--- src/rtl/boot_loader_pkg.sv ---
// Shared definitions for the boot loader: frame field widths and FSM state encodings.
package boot_loader_pkg;

  localparam int unsigned BL_DATA_WIDTH  = 16;  // RAM word: one HI byte, one LO byte
  localparam int unsigned BL_ADDR_WIDTH  = 8;   // default RAM address width
  localparam int unsigned BL_BYTE_WIDTH  = 8;   // stream symbol width
  localparam int unsigned BL_LEN_WIDTH   = 16;  // LEN_HI/LEN_LO word count field
  localparam int unsigned BL_STATE_WIDTH = 3;

  localparam logic [BL_STATE_WIDTH-1:0] StLenHi  = 3'd0;
  localparam logic [BL_STATE_WIDTH-1:0] StLenLo  = 3'd1;
  localparam logic [BL_STATE_WIDTH-1:0] StDataHi = 3'd2;
  localparam logic [BL_STATE_WIDTH-1:0] StDataLo = 3'd3;
  localparam logic [BL_STATE_WIDTH-1:0] StWrite  = 3'd4;
  localparam logic [BL_STATE_WIDTH-1:0] StCsum   = 3'd5;
  localparam logic [BL_STATE_WIDTH-1:0] StDone   = 3'd6;
  localparam logic [BL_STATE_WIDTH-1:0] StError  = 3'd7;

endpackage

--- src/rtl/bl_word_assembler.sv ---
// Datapath for the boot loader: byte registers, running XOR checksum, word index and
// remaining-word counter.
//   clk, reset        clock, asynchronous active-high reset
//   clear             restart a load: clears checksum, index and counter
//   take_hi, take_lo  latch byte_in as the HI / LO byte and fold it into the checksum
//   load_len          byte_in is LEN_LO: load the counter from {hi, byte_in}, fold checksum
//   step              a word was written: advance index, count down remaining
//   word, index       RAM write data and address
//   csum              running checksum
//   len_too_big/zero  classification of {hi, byte_in} as a word count
//   last_word         only one word remains (valid during WRITE)
module bl_word_assembler
  import boot_loader_pkg::*;
#(
  parameter int unsigned ADDR_WIDTH = BL_ADDR_WIDTH
) (
  input  logic                     clk,
  input  logic                     reset,
  input  logic                     clear,
  input  logic                     take_hi,
  input  logic                     take_lo,
  input  logic                     load_len,
  input  logic                     step,
  input  logic [BL_BYTE_WIDTH-1:0] byte_in,
  output logic [BL_DATA_WIDTH-1:0] word,
  output logic [ADDR_WIDTH-1:0]    index,
  output logic [BL_BYTE_WIDTH-1:0] csum,
  output logic                     len_too_big,
  output logic                     len_zero,
  output logic                     last_word
);

  localparam logic [BL_LEN_WIDTH:0] MaxWords = (BL_LEN_WIDTH+1)'(2 ** ADDR_WIDTH);

  logic [BL_BYTE_WIDTH-1:0] hi_q, lo_q, csum_q;
  logic [ADDR_WIDTH-1:0]    index_q;
  logic [ADDR_WIDTH:0]      remain_q;
  logic [BL_LEN_WIDTH-1:0]  len_word;

  // LEN_HI is parked in hi_q, so the full count is available while LEN_LO is on the bus.
  assign len_word    = {hi_q, byte_in};
  assign len_too_big = {1'b0, len_word} > MaxWords;
  assign len_zero    = (len_word == '0);
  assign last_word   = (remain_q == (ADDR_WIDTH+1)'(1));

  assign word  = {hi_q, lo_q};
  assign index = index_q;
  assign csum  = csum_q;

  always_ff @(posedge clk or posedge reset) begin
    if (reset) begin
      hi_q     <= '0;
      lo_q     <= '0;
      csum_q   <= '0;
      index_q  <= '0;
      remain_q <= '0;
    end else if (clear) begin
      csum_q   <= '0;
      index_q  <= '0;
      remain_q <= '0;
    end else begin
      if (take_hi) hi_q <= byte_in;
      if (take_lo) lo_q <= byte_in;
      if (take_hi || take_lo || load_len) csum_q <= csum_q ^ byte_in;
      if (load_len) remain_q <= len_word[ADDR_WIDTH:0];
      if (step) begin
        // A full 2^ADDR_WIDTH image wraps the index back to 0 after the last word.
        index_q  <= index_q + ADDR_WIDTH'(1);
        remain_q <= remain_q - (ADDR_WIDTH+1)'(1);
      end
    end
  end

endmodule

--- src/rtl/boot_loader.sv ---
// Boot loader: holds the CPU in reset while it receives a framed byte stream
// (LEN_HI, LEN_LO, N x {HI, LO}, CSUM), writes the words to RAM from address 0,
// and releases the CPU only when the XOR checksum matches.
//   clk, reset            clock, asynchronous active-high reset
//   start                 from DONE/ERROR, begin a new load
//   in_valid, in_byte     byte stream input; in_ready marks acceptance
//   ram_addr, ram_din     RAM write address / data, ram_write one-cycle strobe
//   cpu_reset             high in every state but DONE
//   done, error           clean load / length overflow or checksum mismatch
module boot_loader
  import boot_loader_pkg::*;
#(
  parameter int unsigned DATA_WIDTH = BL_DATA_WIDTH,
  parameter int unsigned ADDR_WIDTH = BL_ADDR_WIDTH
) (
  input  logic                     clk,
  input  logic                     reset,
  input  logic                     start,
  input  logic                     in_valid,
  input  logic [BL_BYTE_WIDTH-1:0] in_byte,
  output logic                     in_ready,
  output logic [ADDR_WIDTH-1:0]    ram_addr,
  output logic [DATA_WIDTH-1:0]    ram_din,
  output logic                     ram_write,
  output logic                     cpu_reset,
  output logic                     done,
  output logic                     error
);

  logic [BL_STATE_WIDTH-1:0] state_q, state_d;
  logic accept;
  logic clear, take_hi, take_lo, load_len, step;
  logic len_too_big, len_zero, last_word;
  logic [BL_BYTE_WIDTH-1:0] csum;
  logic [BL_DATA_WIDTH-1:0] word;

  // Handshake outputs come from registered state only.
  assign in_ready  = (state_q == StLenHi)  || (state_q == StLenLo) ||
                     (state_q == StDataHi) || (state_q == StDataLo) ||
                     (state_q == StCsum);
  assign ram_write = (state_q == StWrite);
  assign cpu_reset = (state_q != StDone);
  assign done      = (state_q == StDone);
  assign error     = (state_q == StError);
  assign ram_din   = word;

  assign accept   = in_valid && in_ready;
  assign clear    = start && ((state_q == StDone) || (state_q == StError));
  assign take_hi  = accept && ((state_q == StLenHi) || (state_q == StDataHi));
  assign take_lo  = accept && (state_q == StDataLo);
  assign load_len = accept && (state_q == StLenLo);
  assign step     = (state_q == StWrite);

  bl_word_assembler #(
    .ADDR_WIDTH (ADDR_WIDTH)
  ) u_asm (
    .clk         (clk),
    .reset       (reset),
    .clear       (clear),
    .take_hi     (take_hi),
    .take_lo     (take_lo),
    .load_len    (load_len),
    .step        (step),
    .byte_in     (in_byte),
    .word        (word),
    .index       (ram_addr),
    .csum        (csum),
    .len_too_big (len_too_big),
    .len_zero    (len_zero),
    .last_word   (last_word)
  );

  always_comb begin
    state_d = state_q;
    case (state_q)
      StLenHi:  if (accept) state_d = StLenLo;
      StLenLo: begin
        if (accept) begin
          if (len_too_big)   state_d = StError;
          else if (len_zero) state_d = StCsum;
          else               state_d = StDataHi;
        end
      end
      StDataHi: if (accept) state_d = StDataLo;
      StDataLo: if (accept) state_d = StWrite;
      StWrite:  state_d = last_word ? StCsum : StDataHi;
      StCsum:   if (accept) state_d = (in_byte == csum) ? StDone : StError;
      StDone, StError: if (start) state_d = StLenHi;
      default:  state_d = StLenHi;
    endcase
  end

  always_ff @(posedge clk or posedge reset) begin
    if (reset) state_q <= StLenHi;
    else       state_q <= state_d;
  end

endmodule

--- config.mk ---
export PLATFORM = asap7
export DESIGN_NAME = boot_loader
export DESIGN_NICKNAME = d
export VERILOG_FILES = /design/src/rtl/boot_loader_pkg.sv /design/src/rtl/bl_word_assembler.sv /design/src/rtl/boot_loader.sv
export SDC_FILE = /design/constraint.sdc
export NUM_CORES = 1
export LEC_CHECK = 0
export ABC_CLOCK_PERIOD_IN_PS = 347
export BUFFER_PORTS_ARGS = -buffer_cell BUFx2_ASAP7_75t_R
export CORE_MARGIN = 1
export CORE_UTILIZATION = 55
export CORNER = TC
export CTS_CLUSTER_SIZE = 20
export DETAILED_ROUTE_END_ITERATION = 8
export PLACE_DENSITY = 0.75
export SETUP_SLACK_MARGIN = 30.0
export SYNTH_ARGS = -nofsm -noshare
export SYNTH_HDL_FRONTEND = slang
export SYNTH_SLANG_ARGS = --single-unit
export TNS_END_PERCENT = 1
--- constraint.sdc ---
# times in ps, capacitances in fF
create_clock -name clk -period 347 [get_ports clk]
set_input_delay 52.05 -clock clk [delete_from_list [all_inputs] [get_ports clk]]
set_output_delay 52.05 -clock clk [all_outputs]
set_load 1 [all_outputs]
-- Word-level counts from Yosys, hierarchy flattened
Index checks and enable logic that the tools add are counted.
- flip-flop bits (word level): 44
- input bits: 12
- output and inout bits: 29
- word-level logic and storage cells: 67
- add/subtract/negate cells: 2
- order comparisons: 1
- eq/ne operators: 16
- multiplexer cells: 18
- bitwise operators: 2
- reduce and logical (&&, ||, !) cells: 22
- operators by type and width (operator ; number):
    8-bit two-way mux ; 4
    3-bit two-way mux ; 9
    9-bit two-way mux ; 3
    3-bit one-hot mux with 7 select lines ; 1
    16-bit by 9-bit greater-than comparator with 1-bit output, second input constant ; 1
    16-bit logical NOT ; 1
    3-bit equality test, second input constant ; 4
    2-bit != test, second input constant ; 6
    9-bit by 1-bit equality test with 1-bit output, second input constant ; 1
    9-bit by 1-bit subtractor with 9-bit output, second input constant ; 1
    8-bit by 1-bit adder with 8-bit output, second input constant ; 1
    8-bit equality test ; 1
    1-bit logical OR ; 8
    8-bit XOR ; 1
    3-bit by 2-bit equality test with 1-bit output, second input constant ; 2
    6-bit AND reduction ; 1
    1-bit logical AND ; 5
    2-bit AND reduction ; 2
    2-bit nonzero test ; 2
    3-bit by 1-bit equality test with 1-bit output, second input constant ; 1
    3-bit logical NOT ; 1
    3-bit != test, second input constant ; 1
    3-bit nonzero test ; 1
    2-bit OR reduction ; 1
    other kinds (2) ; 2

-- Depth between registers and ports, before layout
Gate-level depths: netlist of run 1.
- word-level depth: 11
- mapped depth: 8
- depth with buffers taken out: 6

-- Hierarchy
From an unflattened synthesis of run 1, not the netlist that was laid out.
- cells, all modules: 276
- area, all modules: 38.141 sq um
- modules (own cells, without submodules) (module ; times used ; cells an instance ; area an instance (sq um) ; sequential area each (sq um)):
    bl_word_assembler ; 1 ; 221 ; 31.726 ; 15.542
    boot_loader ; 1 ; 55 ; 6.415 ; 1.137

-- Worst setup path after synthesis of run 1
No wires, ideal clock.
- path type: register to register
- start point: register u_asm.index_q[2], in the netlist u_asm.index[2]
- end point: register u_asm.index_q[7], in the netlist u_asm.index[7]
- library setup time: 18.8 ps
- arrival time: 239.9 ps
- required time: 328.2 ps
- path slack: 88.4 ps
- stages on the path, launching flop included: 6
- clock period less this slack: 258.6 ps
- cell sequence: DFFASRHQNx1 OR4x1 OR5x1 OR3x1 XNOR2x1 AND2x2
- cells in the longest elaborated chain, start to end: 3
- ends and longest elaborated chain (element ; line ; source):
    start: declaration ; bl_word_assembler.sv:36 ; logic [ADDR_WIDTH-1:0] index_q;
    start signal: assignment ; bl_word_assembler.sv:68 ; index_q <= index_q + ADDR_WIDTH'(1);
    8-bit by 1-bit adder with 8-bit output ; bl_word_assembler.sv:68 ;
    8-bit two-way mux ; bl_word_assembler.sv:66 ; if (step) begin
    8-bit two-way mux ; bl_word_assembler.sv:57 ; end else if (clear) begin
Every way passes these cells. The select of a mux whose other input is x is not followed.
A chain may end at the register's enable or synchronous reset.

-- Worst setup path after layout of run 1
- start point: register state_q[1]
- end point: output ram_write
- cells in the longest elaborated chain, start to end: 1
- ends and longest elaborated chain (element ; line ; source):
    start: declaration ; boot_loader.sv:30 ; logic [BL_STATE_WIDTH-1:0] state_q, state_d;
    start signal: assignment ; boot_loader.sv:94 ; if (reset) state_q <= StLenHi;
    start signal: assignment ; boot_loader.sv:95 ; else state_q <= state_d;
    3-bit equality test ; boot_loader.sv:41 ; assign ram_write = (state_q == StWrite);
    end: declaration ; boot_loader.sv:24 ; output logic ram_write,
Every way passes these cells.

==> flow_summary_export.csv, run 1 <==
group,metric,value,unit
finish,multiInputGateArea,17.76,um^2
power,leakage,29.39,nW
cts,htreeDepth,2,
timing,setup_viol,0,
place,place_area,43.23,um^2
logic_synthesis,syn_area,37.97,um^2
logic_synthesis,synth_area_leader_cell,"DFFASRHQNx1",
logic_synthesis,synth_cells,273,
flow_run,drv_cap,0,
place,hpwlAfterDp,517.3,um
route,route.final.wire_length,716,um
floorplan,initial_core_util,56.73,%
cts,clk_pin_slew_worst_paths,39,ps
place,port_buffers,40,
route,wl_per_cell,1.721,um
floorplan,die-area,106.3,um^2
global_route,grt_pass1_vias,2494,
place,dp.cells,404,
finish,fin_area,44.53,um^2
timing,layout_setup_ws,47.13,ps
logic_synthesis,synth_seq_area_share,43.93,%
route,wl_m3,357,um
timing,worst_pin_slew,140.7,ps
power,irDropWorstVdd,0.003999,V
logic_synthesis,yosys_warnings,1,
route,first_iter_violations,81,
finish,final_layout_size_suffix_gt1_share,30.34,%
route,vias,2737,
timing,fmax,3.335,GHz
timing,drv_slew,0,
global_route,grt_pass1_wl,1161,um
logic_synthesis,syn_avg_cell_area,0.1391,um^2
floorplan,pin_count,41,
timing,fin_crit_sh,86.42,%
route,m2Wirelength,263,um
finish,antenna_cells,0,
worst_setup_path,cp-end-kind,"output pin",
route,dr.pass1.iters,3,
worst_setup_path,crit_slowest_cell,"DFFASRHQNx1",
route,ant_nets,0,
logic_synthesis,yosysTopAreaCellShare,43.93,%
worst_setup_path,start_kind,"register",
timing,finalCriticalPeriod,299.9,ps
worst_setup_path,worstSetupPathType,"reg2out",
place,detailedPlace.worstSlack,37.06,ps
timing,finalHoldViolations,0,
route,wl_m4,77,um
outcome,outcome,"complete, no violations",
timing,finalSetupTns,0,ps
floorplan,placementRows,30,
worst_setup_path,crit_chain,"INVx3 > OR3x1 > INVx2 > BUFx2",
worst_setup_path,cp_max_fo,12,
floorplan,core_area,66.92,um^2
finish,final_cells,416,
worst_setup_path,crit_arrival,248,ps
finish,fill_cells,390,
cts,ctsRootBufferMaster,"BUFx2",
cts,insertion_delay,56,ps
hold_path,hold_path_class,"in2reg",
logic_synthesis,synth.area.top_cells,"DFFASRHQNx1, AO21x1, OA21x2",
logic_synthesis,yosysUniqueCellTypes,32,
cts,hold_buffers,0,
timing,skew,5.845,ps
floorplan,die_height,10.31,um
cts,cts_buffers,5,
timing,rsz0062_at_grt,"false",
global_route,grt_overflow,0,
worst_setup_path,cp.required,295,ps
floorplan,die_w,10.31,um
cts,clock_sinks,44,
finish,regArea,16.68,um^2
cts,clock_path_buffers,2,
route,drc,0,
place,finalWeightedCongestion,0.5426,
cts,cts_tree,"built",
global_route,track_usage,8.323,%
timing,max-slew-margin-rel,56.04,%
worst_setup_path,worst_path_largest_cell_delay,75,ps
route,viasPerCell,6.579,
finish,nets,367,
logic_synthesis,synth_seq_cells,44,
finish,syn2layout_area_growth,17.28,%
power,power,0.7875,mW
global_route,grt_max_degree,45,
power,p_per_area,17690,nW/um^2
-- critical path, delay by kind of cell (launching register included) --
kind                   cells  cell delay [ps]
flip-flops                 1               75
buffers and inverters      3               74
AND/OR/NAND/NOR            1               43
-- timing repair --
item / in CTS / in global routing
setup endpoints to repair: 1 / 0
setup buffers: 4 / 0
gates resized for setup: 0 / 0
-- worst paths after layout --
path / startpoint / to / slack (ps) / depth (start not counted)
setup / recovery: state_q[1] / ram_write / 47 / 4
hold / removal: in_byte[0] / u_asm.hi_q[0] / 22 / 2
setup reg to reg: state_q[1] / u_asm.remain_q[3] / 53 / 6
hold reg to reg: u_asm.remain_q[3] / u_asm.remain_q[3] / 63 / 1
max in group asynchronous: reset / u_asm.csum[0] / 275 / 3
min in group asynchronous: reset / u_asm.lo_q[2] / 34 / 3
-- layer usage --
metal / global-route usage (%) / vias up / part of all wire (%)
M1: - / 1045 / -
M2: 18.94 / 1507 / 37
M3: 16.72 / 168 / 50
M4: 2.807 / 17 / 11
M5: 2.142 / 0 / 2.5
M6: 0 / 0 / 0
M7: 0 / - / 0
-- cell type report --
cell class | count | area share, %
multi-input cells | 172 | 39.88
flip-flops and latches | 44 | 37.46
repair buffers | 49 | 8.317
tie cells | 44 | 4.322
inverters | 39 | 3.962
well taps | 60 | 3.929
clock buffers | 8 | 2.128
-- sequential cells by signal (all words and copies together), names as in the netlist --
signal	count
u_asm.lo_q	8
u_asm.hi_q	8
state_q	3
u_asm.index	8
u_asm.csum	8
u_asm.remain_q	9
-- cells in the mapped netlist --
cell type / n
BUFx3: 2
AO22x1: 3
AO221x1: 1
INVx3: 1
OR4x1: 7
AND5x1: 1
AND3x2: 1
XNOR2x2: 11
AO21x1: 29
NOR2x1: 2
AOI22x1: 2
OAI21x1: 11
AOI21x1: 10
INVx1: 36
OR3x1: 12
BUFx6f: 5
OA21x2: 24
OA211x2: 1
AND4x1: 4
NAND2x1: 16
BUFx2: 8
AO32x1: 2
TIEHIx1: 1
XNOR2x1: 1
AND2x2: 10
AND3x1: 18
DFFASRHQNx1: 44
BUFx4f: 2
INVx2: 2
OR5x1: 3
OAI22x1: 2
OA22x2: 1
-- metrics by stage --
step	hold WS, ps	util, %
after floorplan	60.74	-
after global placement	65.43	64.60
after detailed placement	64.90	64.60
after CTS	20.15	66.54
after global routing	17.79	66.54
final	21.55	66.54
-- placed cells by master, fill, tap and decap left out --
cell type / count
AND4x1: 4
OA22x2: 1
OR3x1: 12
INVx3: 1
NAND2x1: 16
NOR2x1: 2
OR5x1: 3
INVx2: 2
BUFx2: 45
OAI21x1: 11
AND2x2: 10
AO22x1: 3
AO32x1: 2
INVx1: 36
BUFx10: 2
AND5x1: 1
AO21x1: 29
XNOR2x2: 11
AOI21x1: 10
OAI22x1: 2
XNOR2x1: 1
BUFx8: 1
AO221x1: 1
AOI22x1: 2
DFFASRHQNx1: 44
OR4x1: 7
OA211x2: 1
AND3x1: 18
BUFx3: 9
TIEHIx1: 44
OA21x2: 24
AND3x2: 1
-- power breakdown --
group | leakage, nW | internal (mW) | switching (mW)
Sequential | 7.58 | 0.229 | 0.0612
Clock | 1.19 | 0.0484 | 0.0480
Combinational | 20.6 | 0.211 | 0.189
Total | 29.4 | 0.489 | 0.298
-- kinds of logic (layout without fill, tap and decap cells) --
| family | Yosys count | in the layout | share of synthesized area (%) |
|---|---|---|---|
| flops | 44 | 44 | 43.93 |
| simple gates | 74 | 74 | 17.82 |
| xor+xnor | 12 | 12 | 5.108 |
| other cells | 1 | 44 | 0.1152 |
| buf+inv | 56 | 96 | 9.178 |
| compound gates | 86 | 86 | 23.85 |
Note: power is estimated with default switching activity, not from simulation.
==> inputs of run 2 (changes only) <==
Settings changed: CORE_ASPECT_RATIO from default to 0.7.
==> run 2 against run 1 <==
Combinational power about the same. Via count up 2.7%. Routed wire length up 2.0%. Fmax up 1.6%. Cell count down 2.9%. Non-clock buffer count down 1. Register-to-register slack better by 2 ps. Largest cell class unchanged. Highest routed layer unchanged.
==> flow_summary_export.csv, run 2 (synthesis gave the netlist of run 1 again) <==
group,metric,value,unit
cts,htreeDepth,2,
place,finalWeightedCongestion,0.5632,
global_route,grt_max_degree,45,
timing,fmax,3.387,GHz
worst_setup_path,worst_path_largest_cell_delay,72,ps
worst_setup_path,start_kind,"register",
timing,layout_setup_ws,51.78,ps
cts,clock_path_buffers,2,
timing,worst_pin_slew,155.9,ps
cts,cts_resized,0,
worst_setup_path,cp_top_family,"buffers and inverters",
outcome,outcome,"complete, no violations",
worst_setup_path,cp_max_fo,12,
power,leakage,28.80,nW
hold_path,hold_path_end,"u_asm.lo_q[0]",
floorplan,die-area,106.8,um^2
worst_setup_path,crit_arrival,243,ps
finish,fin_area,43.84,um^2
worst_setup_path,reg2reg_depth,6,
finish,syn2layout_area_growth,15.48,%
cts,ctsRootBufferMaster,"BUFx2",
finish,final_common_cell,"BUFx2",
worst_setup_path,critPathBufInv,3,
timing,holdWs,24.28,ps
floorplan,die_w,11.93,um
cts,clk_pin_slew_worst_paths,37,ps
finish,final_cell_mix,"BUFx2, DFFASRHQNx1, TIEHIx1",
floorplan,pin_count,41,
worst_setup_path,cp.required,295,ps
worst_setup_path,crit_chain,"INVx3 > OR3x1 > INVx2 > BUFx2",
place,detailedPlace.worstSlack,35.13,ps
worst_setup_path,worstSetupPathType,"reg2out",
floorplan,die_height,8.951,um
finish,final_layout_size_suffix_gt1_share,29.94,%
timing,finalSetupTns,0,ps
timing,skew,5.907,ps
worst_setup_path,crit_slowest_cell,"DFFASRHQNx1",
flow_run,drv_cap,0,
power,irDropWorstVdd,0.005440,V
worst_setup_path,cp-end-kind,"output pin",
power,p_per_area,17490,nW/um^2
global_route,grt_overflow,0,
cts,cts_buffers,5,
place,hpwlAfterDp,547.5,um
hold_path,hold_path_class,"in2reg",
timing,drv_slew,0,
timing,setup_viol,0,
cts,hold_buffers,0,
timing,finalCriticalPeriod,295.2,ps
timing,rsz0062_at_grt,"false",
cts,cts_tree,"built",
route,wl_per_cell,1.807,um
worst_setup_path,r2r-start,"state_q[1]",
place,dp.cells,394,
worst_setup_path,ff2ff_setup_slack,55,ps
hold_path,min_path_cells,2,
route,route.final.wire_length,730,um
global_route,track_usage,8.804,%
worst_setup_path,r2r-end,"u_asm.remain_q[0]",
route,vias,2812,
route,first_iter_violations,55,
cts,clock_sinks,44,
floorplan,placementRows,25,
timing,fin_crit_sh,85.08,%
cts,insertion_delay,54,ps
finish,nets,366,
route,drc,0,
finish,regMostFlops,"u_asm.remain_q",
finish,antenna_cells,0,
global_route,grt_pass1_wl,1186,um
route,viasPerCell,6.960,
floorplan,initial_core_util,56.92,%
place,port_buffers,40,
power,power,0.7667,mW
hold_path,hold_start,"in_byte[0]",
finish,post-route-util,65.73,%
route,ant_nets,0,
finish,final_cells,404,
timing,max-slew-margin-rel,51.28,%
route,dr.pass1.iters,4,
finish,largest_reg_flops,9,
floorplan,core_area,66.70,um^2
global_route,grt_pass1_vias,2526,
place,place_area,42.94,um^2
timing,finalHoldViolations,0,
-- run 2: cell types whose count changed in the layout (fill, tap and decap cells not counted) --
| cell | before | now |
|---|---|---|
| BUFx10 | 2 | 1 |
| BUFx2 | 45 | 46 |
| BUFx3 | 9 | 8 |
| BUFx8 | 1 | 0 |
-- run 2: power by group --
group	switching (mW)	total, mW	leakage, nW	internal, mW
clock network	0.0448	0.0744	0.716	0.0297
logic	0.191	0.401	20.5	0.210
registers	0.0619	0.291	7.58	0.229
total	0.298	0.767	28.8	0.469
-- run 2: layout make-up --
cell class,count,area (um^2)
multi-input combinational,172,17.76
fill,389,22.86
timing repair buffer,48,3.616
inverter,39,1.764
sequential,44,16.68
tie,44,1.925
tap,50,1.458
clock buffer,7,0.6415
-- run 2: worst register-to-register path, stage by stage (launching register included) --
cell	delay [ps]
DFFASRHQNx1	74
INVx3	18
OR3x1	32
INVx2	28
AO221x1	71
OA21x2	44
OAI21x1	8
-- run 2: what timing repair did --
| action | 4_1_cts | 5_1_grt |
|---|---|---|
| setup buffers | 3 | 0 |
| setup endpoints to repair | 1 | 0 |
| hold endpoints to repair | 0 | 0 |
-- run 2: worst max path at each step --
| stage | startpoint | endpoint | cells past startpoint |
|---|---|---|---|
| CTS | state_q[1] | ram_write | 4 |
| floorplan | u_asm.index[2] | u_asm.index[7] | 5 |
| global route | state_q[1] | ram_write | 4 |
| finish | state_q[1] | ram_write | 4 |
| global placement | state_q[2] | u_asm.remain_q[0] | 5 |
| detailed placement | state_q[2] | u_asm.remain_q[0] | 5 |
-- run 2: layer usage --
metal	vias up	wire length, um	part of all wire (%)	GRT usage, %
M5	0	28	3.8	2.502
M7	-	0	0	0
M6	0	0	0	0
M4	36	77	11	2.691
M3	184	333	46	15.61
M2	1550	290	40	22.63
M1	1042	-	-	-
==> inputs of run 3 (changes only) <==
Settings changed: PLACE_DENSITY 0.75 to default, PLACE_DENSITY_LB_ADDON from default to 0.15.
==> run 3 against run 2 <==
Core utilization decreased by 0.26 points. Clock skew increased by 0.25 ps. Total power decreased by 0.70%. Clock-buffer cell count decreased by 2. Setup slack got worse by 6.1 ps. Sequential share of layout area increased by 0.15 points. Highest routed layer unchanged. Largest power group unchanged. Critical path depth increased by 1. Routed wire length increased by 3.0%. Via count decreased by 1.5%.
==> flow_summary_export.csv, run 3 (synthesis gave the netlist of run 1 again) <==
group,metric,value,unit
cts,htreeDepth,2,
hold_path,hold_start,"in_byte[0]",
finish,regMostFlops,"u_asm.remain_q",
place,finalWeightedCongestion,0.5352,
flow_run,drv_cap,0,
global_route,grt_pass1_wl,1232,um
worst_setup_path,r2r-start,"state_q[2]",
cts,clock_path_buffers,2,
finish,final_common_cell,"BUFx2",
worst_setup_path,cp_max_fo,7,
floorplan,pin_count,41,
route,drc,0,
worst_setup_path,r2r-end,"u_asm.index[4]",
cts,hold_buffers,0,
floorplan,core_area,66.70,um^2
power,irDropWorstVdd,0.004993,V
cts,clock_sinks,44,
worst_setup_path,worstSetupPathType,"reg2out",
timing,drv_slew,0,
outcome,outcome,"complete, no violations",
floorplan,die_w,11.93,um
power,leakage,28.53,nW
hold_path,hold_path_class,"in2reg",
worst_setup_path,reg2reg_depth,5,
global_route,grt_overflow,0,
floorplan,placementRows,25,
cts,postCtsSetupBuffers,0,
place,port_buffers,40,
timing,finalSetupTns,0,ps
timing,worst_pin_slew,143.5,ps
timing,holdWs,15.79,ps
finish,final_layout_size_suffix_gt1_share,29.75,%
route,route.final.wire_length,752,um
route,dr.pass1.iters,4,
cts,clk_pin_slew_worst_paths,48,ps
route,viasPerCell,6.873,
finish,nets,364,
worst_setup_path,cp-end-kind,"output pin",
global_route,track_usage,9.135,%
timing,fin_crit_sh,86.83,%
finish,antenna_cells,0,
place,hpwlAfterDp,550,um
timing,fmax,3.319,GHz
timing,skew,6.157,ps
floorplan,die-area,106.8,um^2
cts,cts_tree,"built",
global_route,grt_max_degree,45,
floorplan,die_height,8.951,um
route,ant_nets,0,
timing,finalCriticalPeriod,301.3,ps
worst_setup_path,start_kind,"register",
finish,syn2layout_area_growth,15.02,%
cts,cts_buffers,5,
hold_path,min_path_cells,2,
finish,final_cell_mix,"BUFx2, DFFASRHQNx1, TIEHIx1",
finish,post-route-util,65.46,%
floorplan,initial_core_util,56.92,%
timing,finalHoldViolations,0,
route,first_iter_violations,66,
timing,rsz0062_at_grt,"false",
power,p_per_area,17430,nW/um^2
route,vias,2770,
worst_setup_path,crit_arrival,249,ps
timing,setup_viol,0,
cts,cts_resized,0,
finish,largest_reg_flops,9,
worst_setup_path,ff2ff_setup_slack,63,ps
route,wl_per_cell,1.866,um
worst_setup_path,cp.required,295,ps
cts,ctsRootBufferMaster,"BUFx2",
cts,insertion_delay,58,ps
global_route,grt_pass1_vias,2517,
timing,max-slew-margin-rel,55.15,%
hold_path,hold_path_end,"u_asm.hi_q[0]",
## run 3: changes by cell type in the layout (fill, tap and decap cells not counted), sizes merged
cell,previous run,this run
BUF,55,51
INV,39,42
## run 3: worst max path at each step
stage,from,to,slack [ps],depth (start not counted)
after global placement,state_q[2],u_asm.remain_q[0],72,4
after floorplan,u_asm.index[2],u_asm.index[7],88,5
after CTS,state_q[2],done,47,5
final,state_q[2],done,46,5
after detailed placement,state_q[2],u_asm.remain_q[0],69,4
after global routing,state_q[2],done,37,5
## run 3: cell type report
class	instances	area, um^2
Clock inverter	3	0.2770
Tie cell	44	1.925
Inverter	39	1.764
Fill cell	374	23.04
Timing Repair Buffer	46	3.441
Multi-Input combinational cell	172	17.76
Clock buffer	5	0.3645
Tap cell	50	1.458
Sequential cell	44	16.68
## run 3: layer usage
metal	global-route usage, %	routed length (um)
M7	0	0
M5	2.341	28
M4	2.730	91
M6	0	0
M2	24.15	296
M3	15.88	335
## run 3: per-stage QoR
step                area (um^2)  instances  total power, mW  setup slack, ps
floorplan                 39.85        316           0.6269            88.38
global placement          43.03        395           0.6848            72.08
detailed placement        43.03        395           0.6899            68.67
CTS                       43.67        403           0.7611            46.65
global route              43.67        403           0.7904            37.11
finish                    43.67        403           0.7613            45.69
## run 3: worst max-delay path, cell delays in order (launching register included)
cell and delay [ps]:
DFFASRHQNx1 84, BUFx3 34, NOR2x1 22, NAND2x1 20
INVx1 11, BUFx2 20
## run 3: power by group
| group | internal (mW) | switching (mW) | total [mW] |
|---|---|---|---|
| combinational | 0.206 | 0.188 | 0.394 |
| clock | 0.0196 | 0.0553 | 0.0749 |
| sequential | 0.229 | 0.0634 | 0.292 |
